This design was run with modified .lib files in place of the original ASAP7 PDK's. Gate delays, capacitances and power were changed (see the excerpt below), so these are not the results of the original ASAP7. The PDK's .lef, .gds and wire RC files are unchanged.

`config.mk`:
```
export PLATFORM = asap7
export DESIGN_NAME = inst_buffer
export DESIGN_NICKNAME = d
export VERILOG_FILES = /design/src/rtl/inst_buffer_pkg.sv /design/src/rtl/inst_buffer.sv
export SDC_FILE = /design/constraint.sdc
export NUM_CORES = 1
export LEC_CHECK = 0
export BUFFER_PORTS_ARGS = -buffer_cell BUFx2_ASAP7_75t_R
export CAP_MARGIN = 40
export CORE_ASPECT_RATIO = 0.7
export CORE_MARGIN = 1
export CORE_UTILIZATION = 50
export CORNER = WC
export DETAILED_ROUTE_END_ITERATION = 6
export PLACE_DENSITY = 0.8
export SYNTH_ARGS = -nofsm -noshare
export SYNTH_HDL_FRONTEND = slang
export SYNTH_SLANG_ARGS = --single-unit
export WC_NLDM_LIB_FILES = /design/modified/asap7sc7p5t_AO_RVT_SS_nldm_211120.lib /design/modified/asap7sc7p5t_INVBUF_RVT_SS_nldm_220122.lib /design/modified/asap7sc7p5t_OA_RVT_SS_nldm_211120.lib /design/modified/asap7sc7p5t_SIMPLE_RVT_SS_nldm_211120.lib /design/modified/asap7sc7p5t_SEQ_RVT_SS_nldm_220123.lib
```
`constraint.sdc`:
```
# times in ps, capacitances in fF
create_clock -name clk -period 650 [get_ports clk]
set_input_delay 130 -clock clk [delete_from_list [all_inputs] [get_ports clk]]
set_output_delay 130 -clock clk [all_outputs]
set_load 3 [all_outputs]
```
`src/rtl/inst_buffer_pkg.sv`:
```
// Shared CPU types and constants used by the front end.
// Holds the fetch-to-decode packet format and the default instruction buffer depth.
package inst_buffer_pkg;

  localparam int INST_BUFFER_DEPTH = 8;

  typedef struct packed {
    logic        valid;
    logic [31:0] pc;
    logic [31:0] inst;
    logic [7:0]  exception;
  } fetch_to_decode_bus_t;

  // Number of occupied slots in a two-slot fetch packet.
  function automatic logic [1:0] slot_count(input fetch_to_decode_bus_t a,
                                            input fetch_to_decode_bus_t b);
    return {1'b0, a.valid} + {1'b0, b.valid};
  endfunction

endpackage

```
`src/rtl/inst_buffer.sv`:
```
// Instruction buffer between fetch and decode: a circular queue of DEPTH entries,
// two in / two out per cycle. Optional same-cycle bypass via INST_BUFFER_BYPASS_EN.
module inst_buffer
  import inst_buffer_pkg::*;
#(
  parameter int DEPTH = INST_BUFFER_DEPTH
) (
  input  logic                 clk,
  input  logic                 reset,
  input  logic                 flush,
  input  logic                 fetch_valid,
  input  fetch_to_decode_bus_t fetch_inst1,
  input  fetch_to_decode_bus_t fetch_inst2,
  output logic                 ib_allowin,
  output logic                 fs_to_valid,
  input  logic                 ds_allowin,
  output fetch_to_decode_bus_t fetch_to_decode_bus1,
  output fetch_to_decode_bus_t fetch_to_decode_bus2
);

  localparam int AW = $clog2(DEPTH);
  localparam int CW = AW + 1;

  typedef logic [AW-1:0] ptr_t;
  typedef logic [CW-1:0] cnt_t;

  fetch_to_decode_bus_t entries [DEPTH];

  ptr_t head, tail, head_p1, tail_p1;
  cnt_t count, count_next;

  logic       enq_fire, deq_fire, bypass_fire;
  logic [1:0] enq_n, wr_n, deq_n;

  fetch_to_decode_bus_t first_slot, second_slot;

  assign head_p1 = head + ptr_t'(1);
  assign tail_p1 = tail + ptr_t'(1);

  // Accept only when a full two-slot packet is guaranteed to fit.
  assign ib_allowin = (count <= cnt_t'(DEPTH - 2));
  assign enq_fire   = fetch_valid && ib_allowin && !flush;

  // Compaction: a lone slot2 moves to the first write position.
  always_comb begin
    first_slot        = fetch_inst1.valid ? fetch_inst1 : fetch_inst2;
    second_slot       = fetch_inst2;
    first_slot.valid  = fetch_inst1.valid | fetch_inst2.valid;
    second_slot.valid = fetch_inst1.valid & fetch_inst2.valid;
    enq_n             = slot_count(fetch_inst1, fetch_inst2);
  end

`ifdef INST_BUFFER_BYPASS_EN
  assign bypass_fire = enq_fire && ds_allowin && (count == '0) && (enq_n != 2'd0);
`else
  assign bypass_fire = 1'b0;
`endif

  // NOTE: every signal driven in always_comb gets a default first so no latch is inferred.
  always_comb begin
    fetch_to_decode_bus1       = entries[head];
    fetch_to_decode_bus1.valid = (count != '0);
    fetch_to_decode_bus2       = entries[head_p1];
    fetch_to_decode_bus2.valid = (count >= cnt_t'(2));
    fs_to_valid                = (count != '0);
`ifdef INST_BUFFER_BYPASS_EN
    if (bypass_fire) begin
      fetch_to_decode_bus1 = first_slot;
      fetch_to_decode_bus2 = second_slot;
      fs_to_valid          = 1'b1;
    end
`endif
  end

  assign deq_fire = fs_to_valid && ds_allowin && !flush;

  always_comb begin
    deq_n = 2'd0;
    if (deq_fire) deq_n = (count >= cnt_t'(2)) ? 2'd2 : count[1:0];
    wr_n = (enq_fire && !bypass_fire) ? enq_n : 2'd0;
    count_next = count + cnt_t'(wr_n) - cnt_t'(deq_n);
  end

  // NOTE: sequential state uses non-blocking assignments so all registers update together.
  always_ff @(posedge clk or posedge reset) begin
    if (reset) begin
      head  <= '0;
      tail  <= '0;
      count <= '0;
    end else if (flush) begin
      head  <= '0;
      tail  <= '0;
      count <= '0;
    end else begin
      head  <= head + ptr_t'(deq_n);
      tail  <= tail + ptr_t'(wr_n);
      count <= count_next;
    end
  end

  // NOTE: payload storage has no reset; count == 0 already marks every entry as invalid.
  always_ff @(posedge clk) begin
    if (wr_n != 2'd0) entries[tail]    <= first_slot;
    if (wr_n == 2'd2) entries[tail_p1] <= second_slot;
  end

endmodule
```
`asap7_excerpts/config.mk`:
```
# Excerpt of asap7/config.mk
# The design's config.mk overrides what is set with ?=.
export DONT_USE_CELLS          = *x1p*_ASAP7* *xp*_ASAP7*
export DONT_USE_CELLS          += SDF* ICG*
export MIN_ROUTING_LAYER       ?= M2
export MIN_CLK_ROUTING_LAYER   ?= M4
export MAX_ROUTING_LAYER       ?= M7
```
`asap7_excerpts/tech.lef`:
```
# Excerpt of asap7/lef/asap7_tech_1x_201209.lef
LAYER M2
  TYPE ROUTING ;
  DIRECTION HORIZONTAL ;
  WIDTH 0.018 ;
  PITCH 0.045 0.036 ;
END M2
LAYER M3
  TYPE ROUTING ;
  DIRECTION VERTICAL ;
  PITCH 0.036 ;
  WIDTH 0.018 ;
END M3
LAYER M4
  TYPE ROUTING ;
  DIRECTION HORIZONTAL ;
  PITCH 0.048 ;
  WIDTH 0.024 ;
END M4
LAYER M5
  TYPE ROUTING ;
  DIRECTION VERTICAL ;
  PITCH 0.048 ;
  WIDTH 0.024 ;
END M5
LAYER M6
  TYPE ROUTING ;
  DIRECTION HORIZONTAL ;
  PITCH 0.064 ;
  WIDTH 0.032 ;
END M6
LAYER M7
  TYPE ROUTING ;
  DIRECTION VERTICAL ;
  PITCH 0.064 ;
  WIDTH 0.032 ;
  TYPE ROUTING ;
  DIRECTION VERTICAL ;
END M7
# Excerpt of asap7/lef/asap7sc7p5t_28_R_1x_220121a.lef
SITE asap7sc7p5t
  CLASS CORE ;
  SIZE 0.054 BY 0.270 ;
END asap7sc7p5t
```
`asap7_excerpts/setRC.tcl`:
```
# Excerpt of asap7/setRC.tcl
# Resistance in kohm and capacitance in fF, per um of wire. Final timing uses extracted values instead.
set_layer_rc -layer M2 -resistance 4.62311E-02 -capacitance 1.84542E-01
set_layer_rc -layer M3 -resistance 3.63251E-02 -capacitance 1.53955E-01
set_layer_rc -layer M4 -resistance 2.03083E-02 -capacitance 1.89434E-01
set_layer_rc -layer M5 -resistance 1.93005E-02 -capacitance 1.71593E-01
set_layer_rc -layer M6 -resistance 1.18619E-02 -capacitance 1.76146E-01
set_layer_rc -layer M7 -resistance 1.25311E-02 -capacitance 1.47030E-01
set_wire_rc -signal -resistance 3.23151E-02 -capacitance 1.73323E-01
set_wire_rc -clock -resistance 5.13971E-02 -capacitance 1.44549E-01
```
`asap7_excerpts/modified/cells.lib`:
```
/* modified .lib (not the original values) */
/* Excerpt of the modified library that the flow read. It holds, for a selection of cell families,
   the type with the most total area after synthesis (run 1). Some cells of the worst setup path
   after layout (run 1) are included. Some of that path's arcs have their delay table, with only the
   index points near the path's slews and loads. Where several tables fit an arc's edges, the
   slowest sets its delay; tables that set no delay on this path are left out. The other tables are
   samples, cut to their first index points. Units and nominal conditions, the same in each file,
   are given once. Other cells, attributes and tables are omitted. */
/* /design/modified/asap7sc7p5t_AO_RVT_SS_nldm_211120.lib (modified) */
library (asap7sc7p5t_AO_RVT_SS_nldm_211120) {
  delay_model : table_lookup;
  capacitive_load_unit (1,ff);
  leakage_power_unit : "1pW";
  time_unit : "1ps";
  voltage_unit : "1V";
  nom_voltage : 0.63;
  lu_table_template (delay_template_7x7_x1) {
    variable_1 : input_net_transition;
    variable_2 : total_output_net_capacitance;
  }
  power_lut_template (power_template_7x7_x1) {
    variable_1 : input_transition_time;
    variable_2 : total_output_net_capacitance;
  }
  cell (AO21x1_ASAP7_75t_R) {
    area : 0.08748;
    leakage_power () {
      value : 1451.97;
    }
    pin (Y) {
      direction : output;
      function : "(A1 * A2) + (B)";
      max_capacitance : 46.08;
      timing () {
        related_pin : "B";
        timing_sense : positive_unate;
        timing_type : combinational;
        when : "(!A1 * A2)";
        cell_fall (delay_template_7x7_x1) {
          index_1 ("20, 40, 80");
          index_2 ("1.44, 2.88, 5.76");
          values ( \
            "38.3478, 46.0436, 60.1027", \
            "42.9156, 50.6359, 64.7088", \
            "49.8305, 57.8794, 72.1505" \
          );
        }
      }
      internal_power () {
        related_pin : "B";
        when : "(!A1 * !A2)";
        rise_power (power_template_7x7_x1) {
          index_1 ("5, 10, 20");
          index_2 ("0.72, 1.44, 2.88");
          values ( \
            "0.0627512, 0.0648098, 0.066383", \
            "0.0609335, 0.0630717, 0.0647936", \
            "0.0575915, 0.0594834, 0.0616256" \
          );
        }
      }
    }
    pin (A1) {
      direction : input;
      capacitance : 0.442475;
    }
    pin (A2) {
      direction : input;
      capacitance : 0.454297;
    }
    pin (B) {
      direction : input;
      capacitance : 0.455061;
    }
  }
}
/* /design/modified/asap7sc7p5t_INVBUF_RVT_SS_nldm_220122.lib (modified) */
library (asap7sc7p5t_INVBUF_RVT_SS_nldm_211120) {
  lu_table_template (delay_template_7x7_x1) {
    variable_1 : input_net_transition;
    variable_2 : total_output_net_capacitance;
  }
  cell (BUFx10_ASAP7_75t_R) {
    area : 0.20412;
    pin (Y) {
      direction : output;
      function : "A";
      max_capacitance : 368.64;
      timing () {
        related_pin : "A";
        timing_sense : positive_unate;
        timing_type : combinational;
        cell_rise (delay_template_7x7_x1) {
          index_1 ("20, 40, 80, 160");
          index_2 ("11.52, 23.04, 46.08");
          values ( \
            "33.1036, 40.4367, 54.0439", \
            "39.4736, 46.7168, 60.2993", \
            "49.9142, 57.2832, 70.8409", \
            "64.5838, 72.2318, 85.8489" \
          );
        }
      }
    }
    pin (A) {
      direction : input;
      capacitance : 0.977497;
    }
  }
  cell (BUFx12f_ASAP7_75t_R) {
    area : 0.26244;
    pin (Y) {
      direction : output;
      function : "A";
      max_capacitance : 368.64;
      timing () {
        related_pin : "A";
        timing_sense : positive_unate;
        timing_type : combinational;
        cell_rise (delay_template_7x7_x1) {
          index_1 ("20, 40, 80");
          index_2 ("23.04, 46.08");
          values ( \
            "32.4787, 43.8022", \
            "38.1197, 49.5357", \
            "46.3696, 57.8322" \
          );
        }
      }
    }
    pin (A) {
      direction : input;
      capacitance : 1.89294;
    }
  }
  cell (BUFx2_ASAP7_75t_R) {
    area : 0.0729;
    leakage_power () {
      value : 1621.87;
    }
    pin (Y) {
      direction : output;
      function : "A";
      max_capacitance : 92.16;
      timing () {
        related_pin : "A";
        timing_sense : positive_unate;
        timing_type : combinational;
        cell_fall (delay_template_7x7_x1) {
          index_1 ("10, 20, 40");
          index_2 ("2.88, 5.76, 11.52");
          values ( \
            "29.5577, 36.4401, 49.0346", \
            "32.7181, 39.5913, 52.208", \
            "38.8416, 45.6874, 58.1733" \
          );
        }
      }
    }
    pin (A) {
      direction : input;
      capacitance : 0.440655;
    }
  }
  cell (INVx1_ASAP7_75t_R) {
    area : 0.04374;
    leakage_power () {
      value : 396.008;
    }
    pin (Y) {
      direction : output;
      function : "!A";
      max_capacitance : 46.08;
      timing () {
        related_pin : "A";
        timing_sense : negative_unate;
        timing_type : combinational;
        cell_rise (delay_template_7x7_x1) {
          index_1 ("5, 10, 20");
          index_2 ("0.72, 1.44, 2.88");
          values ( \
            "6.65714, 9.79761, 15.9987", \
            "7.84269, 11.0048, 17.213", \
            "10.1907, 13.4193, 19.6415" \
          );
        }
      }
    }
    pin (A) {
      direction : input;
      capacitance : 0.463013;
    }
  }
}
/* /design/modified/asap7sc7p5t_OA_RVT_SS_nldm_211120.lib (modified) */
library (asap7sc7p5t_OA_RVT_SS_nldm_211120) {
  lu_table_template (delay_template_7x7_x1) {
    variable_1 : input_net_transition;
    variable_2 : total_output_net_capacitance;
  }
  power_lut_template (power_template_7x7_x1) {
    variable_1 : input_transition_time;
    variable_2 : total_output_net_capacitance;
  }
  cell (OA211x2_ASAP7_75t_R) {
    area : 0.11664;
    leakage_power () {
      value : 2087.59;
    }
    pin (Y) {
      direction : output;
      function : "(A1 * B * C) + (A2 * B * C)";
      max_capacitance : 92.16;
      timing () {
        related_pin : "B";
        timing_sense : positive_unate;
        timing_type : combinational;
        when : "(A1 * A2 * C)";
        cell_fall (delay_template_7x7_x1) {
          index_1 ("10, 20");
          index_2 ("1.44, 2.88, 5.76");
          values ( \
            "64.699, 72.1071, 83.7479", \
            "68.5101, 75.9151, 87.5378" \
          );
        }
      }
      internal_power () {
        related_pin : "C";
        when : "(!A1 * A2 * B)";
        rise_power (power_template_7x7_x1) {
          index_1 ("5, 10, 20");
          index_2 ("1.44, 2.88");
          values ( \
            "0.165835, 0.17018", \
            "0.165055, 0.169413", \
            "0.163682, 0.168386" \
          );
        }
      }
    }
    pin (A1) {
      direction : input;
      capacitance : 0.461568;
    }
    pin (A2) {
      direction : input;
      capacitance : 0.491031;
    }
    pin (B) {
      direction : input;
      capacitance : 0.372241;
    }
    pin (C) {
      direction : input;
      capacitance : 0.382659;
    }
  }
}
/* /design/modified/asap7sc7p5t_SIMPLE_RVT_SS_nldm_211120.lib (modified) */
library (asap7sc7p5t_SIMPLE_RVT_SS_nldm_211120) {
  lu_table_template (delay_template_7x7_x1) {
    variable_1 : input_net_transition;
    variable_2 : total_output_net_capacitance;
  }
  cell (AND2x2_ASAP7_75t_R) {
    area : 0.08748;
    leakage_power () {
      value : 1468;
    }
    pin (Y) {
      direction : output;
      function : "(A * B)";
      max_capacitance : 92.16;
      timing () {
        related_pin : "A";
        timing_sense : positive_unate;
        timing_type : combinational;
        cell_rise (delay_template_7x7_x1) {
          index_1 ("5, 10, 20");
          index_2 ("1.44, 2.88");
          values ( \
            "30.5981, 36.7334", \
            "32.14, 38.2723", \
            "34.9727, 41.0858" \
          );
        }
      }
    }
    pin (A) {
      direction : input;
      capacitance : 0.357997;
    }
    pin (B) {
      direction : input;
      capacitance : 0.39231;
    }
  }
  cell (FAx1_ASAP7_75t_R) {
    area : 0.20412;
    leakage_power () {
      value : 2960.29;
    }
    pin (CON) {
      direction : output;
      function : "(!A * !B) + (!A * !CI) + (!B * !CI)";
      max_capacitance : 46.08;
      timing () {
        related_pin : "A";
        timing_sense : negative_unate;
        timing_type : combinational;
        cell_rise (delay_template_7x7_x1) {
          index_1 ("5, 10");
          index_2 ("0.72, 1.44, 2.88");
          values ( \
            "22.929, 30.2643, 44.8115", \
            "24.2684, 31.6261, 46.2081" \
          );
        }
      }
    }
    pin (SN) {
      direction : output;
      function : "(A * B * !CI) + (A * !B * CI) + (!A * B * CI) + (!A * !B * !CI)";
      max_capacitance : 46.08;
    }
    pin (A) {
      direction : input;
      capacitance : 1.27788;
    }
    pin (B) {
      direction : input;
      capacitance : 1.39823;
    }
    pin (CI) {
      direction : input;
      capacitance : 1.06104;
    }
  }
  cell (NAND2x1_ASAP7_75t_R) {
    area : 0.08748;
    leakage_power () {
      value : 479.353;
    }
    pin (Y) {
      direction : output;
      function : "(!A) + (!B)";
      max_capacitance : 46.08;
      timing () {
        related_pin : "A";
        timing_sense : negative_unate;
        timing_type : combinational;
        cell_fall (delay_template_7x7_x1) {
          index_1 ("20, 40, 80");
          index_2 ("0.72, 1.44, 2.88");
          values ( \
            "16.151, 19.9169, 26.9572", \
            "20.1589, 24.6725, 32.6802", \
            "25.6583, 31.6205, 41.4492" \
          );
        }
      }
    }
    pin (A) {
      direction : input;
      capacitance : 0.897152;
    }
    pin (B) {
      direction : input;
      capacitance : 0.896711;
    }
  }
  cell (NOR2x1_ASAP7_75t_R) {
    area : 0.08748;
    leakage_power () {
      value : 1190.23;
    }
    pin (Y) {
      direction : output;
      function : "(!A * !B)";
      max_capacitance : 46.08;
      timing () {
        related_pin : "A";
        timing_sense : negative_unate;
        timing_type : combinational;
        cell_rise (delay_template_7x7_x1) {
          index_1 ("5, 10, 20");
          index_2 ("0.72, 1.44");
          values ( \
            "10.7374, 14.318", \
            "11.9941, 15.6013", \
            "14.1697, 17.8038" \
          );
        }
      }
    }
    pin (A) {
      direction : input;
      capacitance : 0.846185;
    }
    pin (B) {
      direction : input;
      capacitance : 0.860089;
    }
  }
  cell (OR3x1_ASAP7_75t_R) {
    area : 0.08748;
    leakage_power () {
      value : 697.009;
    }
    pin (Y) {
      direction : output;
      function : "(A) + (B) + (C)";
      max_capacitance : 46.08;
      timing () {
        related_pin : "A";
        timing_sense : positive_unate;
        timing_type : combinational;
        cell_rise (delay_template_7x7_x1) {
          index_1 ("5, 10, 20");
          index_2 ("0.72, 1.44");
          values ( \
            "18.2883, 22.9213", \
            "19.9462, 24.6021", \
            "23.2526, 27.8837" \
          );
        }
      }
    }
    pin (A) {
      direction : input;
      capacitance : 0.527212;
    }
    pin (B) {
      direction : input;
      capacitance : 0.490467;
    }
    pin (C) {
      direction : input;
      capacitance : 0.490967;
    }
  }
  cell (TIEHIx1_ASAP7_75t_R) {
    area : 0.04374;
    leakage_power () {
      value : 0.598116;
    }
    pin (H) {
      direction : output;
      function : "1";
    }
  }
  cell (XNOR2x2_ASAP7_75t_R) {
    area : 0.16038;
    leakage_power () {
      value : 1574.38;
    }
    pin (Y) {
      direction : output;
      function : "(A * B) + (!A * !B)";
      max_capacitance : 92.16;
      timing () {
        related_pin : "A";
        timing_sense : positive_unate;
        timing_type : combinational;
        when : "B";
        cell_rise (delay_template_7x7_x1) {
          index_1 ("5, 10, 20");
          index_2 ("1.44, 2.88");
          values ( \
            "38.3488, 45.4261", \
            "39.9403, 47.0201", \
            "43.077, 50.1439" \
          );
        }
      }
    }
    pin (A) {
      direction : input;
      capacitance : 0.61349;
    }
    pin (B) {
      direction : input;
      capacitance : 0.583978;
    }
  }
}
/* /design/modified/asap7sc7p5t_SEQ_RVT_SS_nldm_220123.lib (modified) */
library (asap7sc7p5t_SEQ_RVT_SS_nldm_220123) {
  lu_table_template (delay_template_7x7) {
    variable_1 : input_net_transition;
    variable_2 : total_output_net_capacitance;
  }
  power_lut_template (passive_power_template_7x1) {
    variable_1 : input_transition_time;
  }
  cell (DFFASRHQNx1_ASAP7_75t_R) {
    area : 0.37908;
    pin (QN) {
      direction : output;
      function : "IQN";
      max_capacitance : 46.08;
      timing () {
        related_pin : "CLK";
        timing_sense : non_unate;
        timing_type : rising_edge;
        cell_rise (delay_template_7x7) {
          index_1 ("20, 40, 80");
          index_2 ("0.72, 1.44");
          values ( \
            "56.68, 62.3873", \
            "61.5397, 67.2326", \
            "69.1691, 74.8622" \
          );
        }
      }
    }
    pin (CLK) {
      direction : input;
      capacitance : 0.407943;
    }
    pin (D) {
      direction : input;
      capacitance : 0.496142;
    }
    pin (RESETN) {
      direction : input;
      capacitance : 0.661783;
    }
    pin (SETN) {
      direction : input;
      capacitance : 0.964825;
    }
    ff (IQN,IQNN) {
      clear : "!SETN";
      clocked_on : "CLK";
      next_state : "!D";
      preset : "!RESETN";
    }
  }
  cell (DFFHQNx1_ASAP7_75t_R) {
    area : 0.2916;
    leakage_power () {
      value : 1700.05;
    }
    pin (QN) {
      direction : output;
      function : "IQN";
      max_capacitance : 46.08;
    }
    pin (CLK) {
      direction : input;
      capacitance : 0.41984;
      internal_power () {
        when : "(!D * !QN)";
        fall_power (passive_power_template_7x1) {
          index_1 ("5, 10, 20");
          values ( \
            "0.410685, 0.408771, 0.405043" \
          );
        }
      }
    }
    pin (D) {
      direction : input;
      capacitance : 0.493242;
    }
    ff (IQN,IQNN) {
      clocked_on : "CLK";
      next_state : "!D";
    }
  }
}
```
The following results are with the modified .lib, not the original.
Word-level counts from Yosys, hierarchy flattened:

Memories as Yosys holds them, arrays and structs flattened.
Cells that the tools add are included.

* logic and storage cells: 34
* output and inout port bits: 148
* memories kept: 1
* input port bits: 151
* RAM bits: 584
* bits in registers: 10

* add/sub/neg operators: 7
* $lt $le $gt $ge: 2
* bitwise logic cells: 2
* equality and inequality tests: 1
* reductions and logical operators: 7
* muxes and demuxes: 11

Memories
* entries: words 8, width 73, rd ports 2, clocked after Yosys merged registers in 0, wr ports 2, line inst_buffer.sv:27 `fetch_to_decode_bus_t entries [DEPTH];`

Operator list (count)
* $mux 72: 1
* $add 3x1->3 const B: 2
* $add 3x2->3: 2
* $mux 2: 3
* $mux 3: 2
* $add 4x2->4: 1
* $ge 4x2->1 const B: 1
* $le 4x3->1 const B: 1
* $logic_and 1x1->1: 4
* $mux 1: 4
* $mux 4: 1
* $reduce_bool 4->1: 1
* $sub 4x2->4: 1
* $add 1x1->2: 1
* $eq 2x2->1 const B: 1
* $reduce_bool 2->1: 1
* $and 1x1->1: 1
* $logic_not 1->1: 1
* $or 1x1->1: 1

Depth between registers and ports, before layout:

Gate-level depths: netlist (run 1).

* word-level depth: 7
* depth in mapped cells: 13
* gate-level depth less buffers: 9

Least setup slack after synthesis (run 1):

No wires, ideal clock.

* path type: input-to-reg
* from: input flush
* to: memory entries[3][63] (netlist bit)
* arrival time: 583.0 ps
* required time: 643.7 ps
* slack: 60.7 ps
* stages on the path: 13
* path through: BUFx2 INVx1 AND5x2 BUFx6f BUFx3 BUFx2 BUFx3 FAx1 INVx1 AND2x2 BUFx2 OA211x2 AO21x1

RTL lines
* from (decl): line inst_buffer.sv:10 `input logic flush,`
* to (decl): line inst_buffer.sv:27

The excerpt's cells in the synthesized netlist (run 1):

Instances and area
* DFFHQNx1: count 576, total area 167.962 sq um
* AO21x1: count 951, total area 83.193 sq um
* OA211x2: count 518, total area 60.420 sq um
* BUFx2: count 423, total area 30.837 sq um
* NAND2x1: count 326, total area 28.518 sq um
* INVx1: count 589, total area 25.763 sq um
* AND2x2: count 88, total area 7.698 sq um
* OR3x1: count 71, total area 6.211 sq um
* NOR2x1: count 47, total area 4.112 sq um
* DFFASRHQNx1: count 10, total area 3.791 sq um
* FAx1: count 4, total area 0.816 sq um
* XNOR2x2: count 5, total area 0.802 sq um
* TIEHIx1: count 1, total area 0.044 sq um
* other types (23): count 819, total area 95.178 sq um
* total: count 4428, total area 515.345 sq um

Cell delays on the worst setup path of the routed design (run 1):

With extracted wires. A load is pins plus wire; the timer also models wire resistance, so a delay can differ from the table's value at that load.

* path type: reg-to-output
* launch clock arrival: 115.6 ps

Arc by arc
* DFFASRHQNx1: timing arc CLK to QN, edge in and out rise to rise, input wire delay 0.0 ps, slew at the input 21.0 ps, fanout 1, load 1.03 fF, cell delay 59.4 ps, output arrival 175.0 ps
* BUFx6f: timing arc A to Y, edge in and out rise to rise, input wire delay 0.1 ps, slew at the input 24.2 ps, fanout 5, load 7.05 fF, cell delay 28.1 ps, output arrival 203.2 ps
* BUFx12f: timing arc A to Y, edge in and out rise to rise, input wire delay 0.3 ps, slew at the input 20.6 ps, fanout 26, load 34.73 fF, cell delay 31.2 ps, output arrival 234.8 ps
* BUFx10: timing arc A to Y, edge in and out rise to rise, input wire delay 18.4 ps, slew at the input 72.7 ps, fanout 30, load 23.81 fF, cell delay 51.6 ps, output arrival 304.8 ps
* NAND2x1: timing arc A to Y, edge in and out rise to fall, input wire delay 8.8 ps, slew at the input 49.8 ps, fanout 1, load 0.43 fF, cell delay 19.6 ps, output arrival 333.1 ps
* OA211x2: timing arc B to Y, edge in and out fall to fall, input wire delay 0.0 ps, slew at the input 15.5 ps, fanout 1, load 0.64 fF, cell delay 62.7 ps, output arrival 395.8 ps
* AO21x1: timing arc B to Y, edge in and out fall to fall, input wire delay 0.1 ps, slew at the input 24.0 ps, fanout 2, load 2.14 fF, cell delay 42.9 ps, output arrival 438.7 ps
* OA21x2: timing arc A2 to Y, edge in and out fall to fall, input wire delay 0.3 ps, slew at the input 29.1 ps, fanout 1, load 1.01 fF, cell delay 49.3 ps, output arrival 488.4 ps
* BUFx2: timing arc A to Y, edge in and out fall to fall, input wire delay 0.1 ps, slew at the input 21.8 ps, fanout 1, load 3.53 fF, cell delay 34.6 ps, output arrival 523.2 ps

* arrival time: 523.6 ps
* required time: 520.0 ps
* slack: -3.6 ps

The following results are with the modified .lib, not the original.
==> metrics.md, run 1 <==
| Metric | Value |
|---|---|
| Status | `complete, but fails checks` |
| Failing checks | `setup timing` |
| Clk slew on worst S/H paths | `21 ps` |
| Max Cap Violations | `0` |
| Die area | `1170 µm²` |
| Clock Skews | `12.3 ps` |
| Vias | `44400` |
| Multi-input logic area | `285 µm²` |
| Max-Slew Margin vs Limit | `0.169` |
| Net count, final | `4627` |
| Maximum clock path buffer count | `3` |
| R2R depth | `7` |
| Setup-failing EPs final | `9` |
| #FFs+latches synth | `586` |
| Fin crit share | `1.01` |
| Gp weighted congestion | `0.577` |
| P&R area growth vs syn | `6.07%` |
| Tot Pwr | `0.00342 W` |
| DR WL/cell | `3.27 µm` |
| CTS Root Buffer Type | `BUFx8` |
| Cell area after layout | `547 µm²` |
| Syn. warnings | `1` |
| Initial Util | `0.503` |
| Final critical-path setup slack | `-3.65 ps` |
| Main flop type after synthesis | `DFFHQNx1` |
| Clock share of power | `0.197` |
| # IOs | `299` |
| Hold-fix buffers, CTS | `0` |
| Worst endpoint required time | `520 ps` |
| Synthesized area | `515 µm²` |
| Port buffer count | `298` |
| Gr ovfl total | `0` |
| Power Internal | `0.00229 W` |
| Startpoint Class | `flop` |
| Mean area per synthesized cell | `0.116 µm²` |
| Pwr/cell area | `6260 nW/µm²` |
| Busiest grt layer | `M2` |
| Placed instance area | `526 µm²` |
| Cell Chain, Critical Path | `BUFx6f -> BUFx12f -> BUFx10 -> NAND2x1 -> OA211x2 -> AO21x1 -> OA21x2 -> BUFx2` |
| Ys async rst share | `0.0171` |
| Most common library cells after synthesis | `AO21x1, INVx1, DFFHQNx1` |
| CP max stage cell | `OA211x2` |
| Worst setup EP type | `output pin` |
| Most frequent cell after synthesis | `AO21x1` |
| Top-area cell type share of the netlist area | `0.326` |
| Worst IR Drop VDD | `2.59 mV` |
| Drt first pass iters | `5` |
| Min-delay worst type | `input port to async pin` |
| Peak Freq | `1.53 GHz` |
| Number of clock sinks | `586` |
| 1st-iter DRT viols | `1496` |
| Crit path kind | `flop to output pin` |
| Num CTS Buffers | `37` |
| Area leader, netlist | `DFFHQNx1` |
| Clk Latency, worst-skew pair | `116 ps` |
| Die extent in y | `28.9 µm` |
| Final WL | `15500 µm` |
| Vias in the first global route | `37700` |
| Routed Antenna Nets | `0` |
| Static Leakage | `5560 nW` |
| Die W | `40.4 µm` |
| CTS tree | `built` |
| RSZ-0062 raised after global routing | `true` |
| Seq/Total Area, Yosys | `0.333` |
| CP max stage delay | `63 ps` |
| GRT Total Usage | `0.151` |
| Via-to-Cell Ratio | `9.36` |
| Core area | `1020 µm²` |
| Rows | `99` |
| M2 GRT Util | `0.365` |
| Max Slew Vio Count | `0` |
| Area contributors post-synth | `DFFHQNx1, AO21x1, OA211x2, AO22x1, BUFx2` |
| Routing usage on M3 | `0.294` |
| H-tree levels | `2` |
| Largest net degree at the start of global routing | `97` |
| Worst slew pin tran | `266 ps` |
| Final min period | `654 ps` |
| Endpoints failing hold | `0` |
| N_diodes | `0` |
| Flop pwr share | `0.346` |
| CP max FO | `30` |
| DP HPWL | `8870 µm` |
| Share of cells above drive strength 1 | `0.307` |
| WP data arrival | `524 ps` |
| Fill count | `5194` |
| Mapped Cells | `4428` |
| Global-route wire length before repair | `22000 µm` |
| Switch Pwr | `0.00113 W` |
| # DRC | `0` |
| GRT M4 Usage | `0.0517` |
| Synth cell types | `36` |
| Comb power frac | `0.457` |
| Net Sw Frac | `0.330` |
| Reg area | `172 µm²` |
==> metal layers <==
metal | wire [µm] | vias up
M3 | 7050 | 4847
M5 | 494 | 4
M4 | 3080 | 554
M1 | - | 15800
M6 | 2 | 0
M2 | 4910 | 23200
M7 | 0 | -
==> stage by stage <==
stage / hold slack (ps) / std cells / setup TNS (ps) / utilization / setup WS [ps]
2_1_floorplan: 59.4 / 4437 / 0 / - / 60.7
3_3_place_gp: 62.5 / 4662 / 0 / 0.513 / 55.7
3_5_place_dp: 63.4 / 4662 / 0 / 0.513 / 55.3
4_1_cts: 34.8 / 4733 / -72.5 / 0.530 / -6.71
5_1_grt: 33.8 / 4745 / -256 / 0.533 / -13.1
6_report: 41.0 / 4745 / -14.7 / 0.533 / -3.65
==> worst paths after layout <==
check,slack (ps),end,startpoint
min in group clk,42,count[3],flush
worst min-delay path,41,count[2],reset
worst max-delay path,-4,fetch_to_decode_bus1[17],head[1]
max in group asynchronous,581,head[0],reset
worst min register to register,63,entries[5][71],entries[5][71]
worst max register to register,100,entries[7][44],count[2]
==> power by group through the flow <==
stage / logic [W] / clock network, W / registers (W)
2_1_floorplan: 0.00121 / 0 / 0.00119
3_3_place_gp: 0.00150 / 0 / 0.00121
3_5_place_dp: 0.00151 / 0 / 0.00121
4_1_cts: 0.00152 / 0.000670 / 0.00119
5_1_grt: 0.00162 / 0.000696 / 0.00119
6_report: 0.00156 / 0.000675 / 0.00118
==> area by class of cell <==
type / instances / share of cell area
Timing Repair Buffer: 437 / 0.0759
Inverter: 589 / 0.0474
Multi-Input combinational cell: 2811 / 0.522
Clock buffer: 48 / 0.0230
Tap cell: 248 / 0.0132
Sequential cell: 586 / 0.314
Clock inverter: 16 / 0.00352
Tie cell: 10 / 0.000800
==> flip-flops by register name, summed over array words and instances, names as in the netlist <==
name,count
count,4
entries,576
head,3
tail,3
==> cell families (layout without fill, tap and decap cells) <==
logic type	count (synthesis)	count (layout)	share of synthesized area
compound gates	2153	2153	0.438
xor+xnor	8	8	0.00249
fa+ha+maj	5	5	0.00184
buf+inv	1030	1090	0.113
flops	586	586	0.333
other cells	1	10	0.0000849
simple gates	645	645	0.111
==> critical path, delay by kind of cell (launching register included) <==
family / cells / cell delay, ps
AOI/OAI and AO/OA: 3 / 155
buffers and inverters: 4 / 146
DFF: 1 / 59
and+or+nand+nor: 1 / 20
==> layout by cell type, fill, tap and decap left out, drive strengths merged <==
| master | count |
|---|---|
| AND3 | 40 |
| OA31 | 1 |
| OR3 | 71 |
| BUF | 485 |
| FA | 4 |
| AND4 | 3 |
| OR4 | 2 |
| NOR2 | 49 |
| DFFHQN | 576 |
| OA211 | 518 |
| AOI221 | 3 |
| OR2 | 59 |
| AO21 | 958 |
| CKINVDC | 2 |
| NAND2 | 328 |
| AO32 | 143 |
| AOI21 | 2 |
| OR5 | 2 |
| XNOR2 | 5 |
| XOR2 | 3 |
| NAND3 | 1 |
| OA21 | 188 |
| TIEHI | 10 |
| OAI21 | 29 |
| DFFASRHQN | 10 |
| AO221 | 24 |
| INV | 603 |
| OA22 | 1 |
| AO22 | 286 |
| AND5 | 2 |
| MAJ | 1 |
| AND2 | 88 |
==> timing repair <==
action,4_1_cts,5_1_grt
setup buffers,7,4
pin swaps,2,19
cloned,0,8
setup endpoints to repair,128,135
resized for setup,48,54
Power figures use the tool's default switching activity.
==> run 2: changes to the inputs <==
--- a/config.mk
+++ b/config.mk
@@ -13,6 +13,7 @@
 export CORNER = WC
 export DETAILED_ROUTE_END_ITERATION = 6
 export PLACE_DENSITY = 0.8
+export SKIP_LAST_GASP = 1
 export SYNTH_ARGS = -nofsm -noshare
 export SYNTH_HDL_FRONTEND = slang
 export SYNTH_SLANG_ARGS = --single-unit
==> constraint.sdc (replaced) <==
# times in ps, capacitances in fF
create_clock -name clk -period 700 [get_ports clk]
set_input_delay 140 -clock clk [delete_from_list [all_inputs] [get_ports clk]]
set_output_delay 140 -clock clk [all_outputs]
set_load 3 [all_outputs]
The following results are with the modified .lib, not the original.
==> run 2 against run 1 <==
The flow now finishes without violations. Sequential cell count unchanged. Clock skew shrank 1.2 ps. Final cell count fell by 0.70%. Final area down 1.5%. Via count is 1.3% lower. Combinational power is 9.6% lower. Sequential share of layout area increased by 0.47 points. Clock power down 9.8%. Total power is 8.8% lower. Worst setup slack improved by 3.9 ps. Core utilization is 0.78 points lower. Largest cell class unchanged.
==> metrics.md, run 2 (synthesis gave the netlist of run 1 again) <==
| Metric | Value |
|---|---|
| Status | `finished, final reports clean (was complete, but fails checks)` |
| Net Sw Frac | `0.331 (was 0.330)` |
| RSZ-0062 raised after global routing | `true (unchanged)` |
| Core area | `1020 µm² (unchanged)` |
| Worst endpoint required time | `560 ps (was 520 ps)` |
| Maximum clock path buffer count | `3 (unchanged)` |
| Final critical-path setup slack | `0.274 ps (was -3.65 ps)` |
| CP max stage delay | `87 ps (was 63 ps)` |
| Final min period | `700 ps` |
| DP HPWL | `8570 µm (was 8870 µm)` |
| Comb power frac | `0.452 (was 0.457)` |
| Crit path max-delay family | `compound AO/OA/AOI/OAI gates (unchanged)` |
| Worst Hold Depth | `2` |
| Vias | `43800 (was 44400)` |
| Initial Util | `0.503 (unchanged)` |
| Port buffer count | `298 (unchanged)` |
| Most frequent cells in the layout | `AO21x1, INVx1, DFFHQNx1 (unchanged)` |
| WP data arrival | `560 ps (was 524 ps)` |
| Share of cells above drive strength 1 | `0.302 (was 0.307)` |
| Hold path startpoint | `flush` |
| Crit path kind | `flop to output pin (unchanged)` |
| Startpoint Class | `flop (unchanged)` |
| Num CTS Buffers | `37 (unchanged)` |
| Hold-fix buffers, CTS | `0 (unchanged)` |
| DR WL/cell | `3.17 µm (was 3.27 µm)` |
| Most common cell after layout, fill and taps aside | `AO21x1 (unchanged)` |
| Rows | `99 (unchanged)` |
| CP bufs+invs | `3 (was 4)` |
| Largest net degree at the start of global routing | `120 (was 97)` |
| Flop pwr share | `0.353 (was 0.346)` |
| GRT Total Usage | `0.147 (was 0.151)` |
| Global-route wire length before repair | `21600 µm (was 22000 µm)` |
| Setup-failing EPs final | `0 (was 9)` |
| N_diodes | `0 (unchanged)` |
| Largest register by flop count | `entries (unchanged)` |
| Die extent in y | `28.9 µm (unchanged)` |
| Die W | `40.4 µm (unchanged)` |
| CP max FO | `82 (was 30)` |
| Worst slack at placement | `56.5 ps (was 55.3 ps)` |
| Drt first pass iters | `4 (was 5)` |
| Worst slew pin tran | `304 ps (was 266 ps)` |
| RR Endpoint | `count[2] (was entries[7][44])` |
| Max-Slew Margin vs Limit | `0.0504 (was 0.169)` |
| Peak Freq | `1.43 GHz` |
| Power Internal | `0.00208 W (was 0.00229 W)` |
| Static Leakage | `5350 nW (was 5560 nW)` |
| Number of clock sinks | `586 (unchanged)` |
| Routed Antenna Nets | `0 (unchanged)` |
| Cell Chain, Critical Path | `BUFx6f -> BUFx10 -> OR2x2 -> OA211x2 -> OAI21x1 -> OA21x2 -> BUFx2 (was BUFx6f -> BUFx12f -> BUFx10 -> NAND2x1 -> OA211x2 -> AO21x1 -> OA21x2 -> BUFx2)` |
| Clock Skews | `11.1 ps (was 12.3 ps)` |
| Min-delay worst type | `input port to flop (was input port to async pin)` |
| Via-to-Cell Ratio | `9.30 (was 9.36)` |
| Worst Hold Path EP | `count[2]` |
| Number of flip-flops in the largest register | `576 (unchanged)` |
| # DRC | `0 (unchanged)` |
| End-of-flow core utilization | `0.526 (was 0.533)` |
| Largest regs | `entries: 576 flops, count: 4 flops (unchanged)` |
| R2R Setup Slk | `110 ps (was 100 ps)` |
| Worst IR Drop VDD | `2.41 mV (was 2.59 mV)` |
| Net count, final | `4596 (was 4627)` |
| Clk Latency, worst-skew pair | `113 ps (was 116 ps)` |
| Die area | `1170 µm² (unchanged)` |
| H-tree levels | `2 (unchanged)` |
| Final WL | `14900 µm (was 15500 µm)` |
| 1st-iter DRT viols | `1551 (was 1496)` |
| CTS Root Buffer Type | `BUFx8 (unchanged)` |
| Reg2reg start | `count[0] (was count[2])` |
| R2R depth | `7 (unchanged)` |
| CTS tree | `built (unchanged)` |
| Endpoints failing hold | `0 (unchanged)` |
| DRT M2 WL | `4760 µm (was 4910 µm)` |
| Gp weighted congestion | `0.572 (was 0.577)` |
| P&R area growth vs syn | `4.52% (was 6.07%)` |
| Vias in the first global route | `37400 (was 37700)` |
| Worst setup EP type | `output pin (unchanged)` |
| Pwr/cell area | `5800 nW/µm² (was 6260 nW/µm²)` |
| Switch Pwr | `0.00103 W (was 0.00113 W)` |
| Wire length on M3 | `6790 µm (was 7050 µm)` |
| Gr ovfl total | `0 (unchanged)` |
| Max Cap Violations | `0 (unchanged)` |
| Max Slew Vio Count | `0 (unchanged)` |
| # IOs | `299 (unchanged)` |
| M4 routed WL | `2940 µm (was 3080 µm)` |
| Fin crit share | `1.00` |
| CP max stage cell | `DFFASRHQNx1 (was OA211x2)` |
| Clock share of power | `0.195 (was 0.197)` |
| Clk slew on worst S/H paths | `18 ps (was 21 ps)` |
==> run 2: cell types whose count changed in the layout (fill, tap and decap cells not counted), sizes merged <==
cell,before,now
BUF,485,455
CKINVDC,2,1
INV,603,601
==> run 2: final cells by class <==
type | count | area [µm²]
fillers | 5165 | 486
clock buffers | 49 | 12.4
repair buffers | 406 | 34.2
inverters | 589 | 25.9
well taps | 248 | 7.23
tie cells | 10 | 0.437
clock inverters | 13 | 1.43
multi-input cells | 2811 | 285
flip-flops and latches | 586 | 172
==> run 2: worst max-delay path by stage <==
stage | from | to | depth (start not counted)
2_1_floorplan | flush | entries[3][63] | 13
3_3_place_gp | flush | count[2] | 8
3_5_place_dp | flush | count[2] | 8
4_1_cts | head[1] | fetch_to_decode_bus2[44] | 7
5_1_grt | head[1] | fetch_to_decode_bus2[67] | 8
6_report | head[1] | fetch_to_decode_bus2[22] | 7
==> run 2: metal layers <==
metal  part of all wire  global-route usage
M6              0.00060           0.0000528
M5                0.028              0.0246
M3                 0.45               0.285
M7              0.00040            0.000527
M4                 0.20              0.0457
M2                 0.32               0.361
==> run 2: through the flow <==
stage	total power [W]	instance area [µm²]	setup TNS [ps]	hold slack, ps	std cells
after floorplan	0.00223	516	0	59.4	4437
after global placement	0.00250	524	0	62.0	4645
after detailed placement	0.00252	524	0	64.0	4645
after CTS	0.00311	538	0	48.8	4707
after global routing	0.00321	539	-50.4	47.4	4712
final	0.00312	539	0	55.8	4712
==> run 2: timing repair <==
action / CTS / global route
endpoints found under the hold margin: 0 / 0
setup endpoints to repair: 5 / 68
pin swaps: 0 / 8
gates cloned: 0 / 1
resized for setup: 2 / 12
setup buffers: 0 / 4
==> run 2: power by group through the flow <==
stage | clock, W | sequential (W) | combinational (W)
4_1_cts | 0.000605 | 0.00110 | 0.00140
5_1_grt | 0.000629 | 0.00111 | 0.00147
3_3_place_gp | 0 | 0.00112 | 0.00138
2_1_floorplan | 0 | 0.00111 | 0.00112
3_5_place_dp | 0 | 0.00112 | 0.00139
6_report | 0.000609 | 0.00110 | 0.00141
==> run 3: changes to the inputs <==
--- a/config.mk
+++ b/config.mk
@@ -11,6 +11,7 @@
 export CORE_MARGIN = 1
 export CORE_UTILIZATION = 50
 export CORNER = WC
+export CTS_BUF_LIST = BUFx8_ASAP7_75t_R
 export DETAILED_ROUTE_END_ITERATION = 6
 export PLACE_DENSITY = 0.8
 export SKIP_LAST_GASP = 1
The following results are with the modified .lib, not the original.
==> run 3 against run 2 <==
Global-route usage rose by 0.12 points. Die area did not move. Worst setup slack improved by 2.4 ps. Routed wire length rose by 0.40%. Non-clock buffer count did not move. Core utilization rose by 0.34 points. Sequential power barely moved. Critical path type unchanged. Critical endpoint is now fetch_to_decode_bus2[11]. Highest routed layer unchanged.
==> metrics.md, run 3 (synthesis gave the netlist of run 1 again) <==
| Metric | Value |
|---|---|
| Status | `finished, final reports clean (unchanged)` |
| Core area | `1020 µm² (unchanged)` |
| End-of-flow core utilization | `0.529 (was 0.526)` |
| Min-delay worst type | `input port to flop (unchanged)` |
| Worst IR Drop VDD | `2.63 mV (was 2.41 mV)` |
| Most common cell after layout, fill and taps aside | `AO21x1 (unchanged)` |
| GRT M4 Usage | `0.0496 (was 0.0457)` |
| CTS Root Buffer Type | `BUFx8 (unchanged)` |
| Number of flip-flops in the largest register | `576 (unchanged)` |
| WP data arrival | `557 ps (was 560 ps)` |
| Gp weighted congestion | `0.572 (unchanged)` |
| Die W | `40.4 µm (unchanged)` |
| Pwr/cell area | `5830 nW/µm² (was 5800 nW/µm²)` |
| Max-Slew Margin vs Limit | `0.0922 (was 0.0504)` |
| Worst setup EP type | `output pin (unchanged)` |
| Setup-failing EPs final | `0 (unchanged)` |
| Die extent in y | `28.9 µm (unchanged)` |
| # DRC | `0 (unchanged)` |
| DRT M2 WL | `4750 µm (was 4760 µm)` |
| Gr ovfl total | `0 (unchanged)` |
| Startpoint Class | `flop (unchanged)` |
| Crit path kind | `flop to output pin (unchanged)` |
| Peak Freq | `1.43 GHz (about the same)` |
| Clock share of power | `0.204 (was 0.195)` |
| Num CTS Buffers | `79 (was 37)` |
| Hold_ws | `57.7 ps (was 55.8 ps)` |
| Final min period | `697 ps (was 700 ps)` |
| Fin crit share | `0.996 (was 1.00)` |
| Net count, final | `4638 (was 4596)` |
| M4 routed WL | `2970 µm (was 2940 µm)` |
| Switch Pwr | `0.00104 W (was 0.00103 W)` |
| 1st-iter DRT viols | `1486 (was 1551)` |
| Routed Antenna Nets | `0 (unchanged)` |
| GRT Total Usage | `0.148 (was 0.147)` |
| Global-route wire length before repair | `21700 µm (was 21600 µm)` |
| Die area | `1170 µm² (unchanged)` |
| RSZ-0062 raised after global routing | `true (unchanged)` |
| Clk slew on worst S/H paths | `19 ps (was 18 ps)` |
| H-tree levels | `3 (was 2)` |
| M2 GRT Util | `0.360 (was 0.361)` |
| Share of cells above drive strength 1 | `0.308 (was 0.302)` |
| Comb power frac | `0.447 (was 0.452)` |
| Largest register by flop count | `entries (unchanged)` |
| Initial Util | `0.503 (unchanged)` |
| DP HPWL | `8570 µm (unchanged)` |
| Via-to-Cell Ratio | `9.24 (was 9.30)` |
| Max Slew Vio Count | `0 (unchanged)` |
| Port buffer count | `298 (unchanged)` |
| N_diodes | `0 (unchanged)` |
| Most frequent cells in the layout | `AO21x1, INVx1, DFFHQNx1 (unchanged)` |
| Clock Skews | `7.53 ps (was 11.1 ps)` |
| Power Internal | `0.00212 W (was 0.00208 W)` |
| Worst slack at placement | `56.5 ps (unchanged)` |
| Largest regs | `entries: 576 flops, count: 4 flops (unchanged)` |
| Net Sw Frac | `0.328 (was 0.331)` |
| Clk Latency, worst-skew pair | `109 ps (was 113 ps)` |
| # IOs | `299 (unchanged)` |
| Routing usage on M3 | `0.285 (about the same)` |
| Final critical-path setup slack | `2.65 ps (was 0.274 ps)` |
| DR WL/cell | `3.13 µm (was 3.17 µm)` |
| Wire length on M3 | `6750 µm (was 6790 µm)` |
| CP max FO | `95 (was 82)` |
| Static Leakage | `5360 nW (was 5350 nW)` |
| Largest net degree at the start of global routing | `120 (unchanged)` |
| Worst endpoint required time | `560 ps (about the same)` |
| Busiest grt layer | `M2 (unchanged)` |
| Maximum clock path buffer count | `3 (unchanged)` |
| CTS tree | `built (unchanged)` |
| Number of clock sinks | `586 (unchanged)` |
| Worst slew pin tran | `290 ps (was 304 ps)` |
| Vias | `44200 (was 43800)` |
| Drt first pass iters | `5 (was 4)` |
| Rows | `99 (unchanged)` |
| Flop pwr share | `0.349 (was 0.353)` |
| Max Cap Violations | `0 (unchanged)` |
| Endpoints failing hold | `0 (unchanged)` |
| P&R area growth vs syn | `5.19% (was 4.52%)` |
| Final WL | `15000 µm (was 14900 µm)` |
| Vias in the first global route | `37800 (was 37400)` |
==> run 3: cell count changes in the layout (fill, tap and decap cells not counted), moves of 3 or more <==
cell and delta:
BUFx4f -7, INVx1 +28, INVx2 +19, INVx3 +3, BUFx16f -32, BUFx2 -4
INVx5 -3, BUFx8 +76
==> run 3: final timing paths <==
| kind | startpoint | end | slack (ps) | depth (start not counted) |
|---|---|---|---|---|
| hold / removal | flush | count[2] | 58 | 2 |
| max in group asynchronous | reset | head[1] | 614 | 2 |
| setup reg to reg | count[0] | count[2] | 115 | 7 |
| hold reg to reg | entries[5][71] | entries[5][71] | 65 | 1 |
| setup / recovery | head[1] | fetch_to_decode_bus2[11] | 3 | 7 |
| min in group asynchronous | reset | count[3] | 62 | 2 |
==> run 3: what timing repair did <==
action / in CTS / in global routing
gates cloned: 0 / 1
gates resized for setup: 1 / 18
hold buffers: 0 / 0
setup endpoints to repair: 3 / 71
setup buffers: 0 / 4
pin swaps: 0 / 8
==> run 3: through the flow <==
step	instance area [µm²]	std cells	total power (W)	setup TNS, ps
finish	542	4786	0.00316	0
global route	542	4786	0.00325	-43.1
CTS	541	4781	0.00314	0
detailed placement	524	4645	0.00252	0
global placement	524	4645	0.00250	0
floorplan	516	4437	0.00223	0
==> run 3: routing by layer <==
metal,part of all wire,vias to the layer above
M5,0.033,20
M4,0.20,566
M3,0.45,4762
M6,0.00093,6
M1,-,15800
M2,0.32,23000
M7,0.00073,-
==> run 3: layout make-up <==
cell class	instances	area, µm²
fill	5161	483
multi-input combinational	2811	285
sequential	586	172
timing repair buffer	406	34.2
inverter	589	25.9
clock buffer	81	14.2
tap	248	7.23
clock inverter	55	2.92
tie	10	0.437
==> run 3: worst max-delay path, cell delays in order (launching register included) <==
cell and delay, ps:
DFFASRHQNx1 85, BUFx6f 40, BUFx10 46, NAND2x1 40, OA211x2 74, OR3x1 44
OA21x2 34, BUFx2 34
==> run 3: power by group through the flow <==
stage,Combinational (W),Sequential (W),Clock [W]
4_1_cts,0.00140,0.00110,0.000643
5_1_grt,0.00147,0.00111,0.000673
3_3_place_gp,0.00138,0.00112,0
2_1_floorplan,0.00112,0.00111,0
3_5_place_dp,0.00139,0.00112,0
6_report,0.00141,0.00110,0.000646
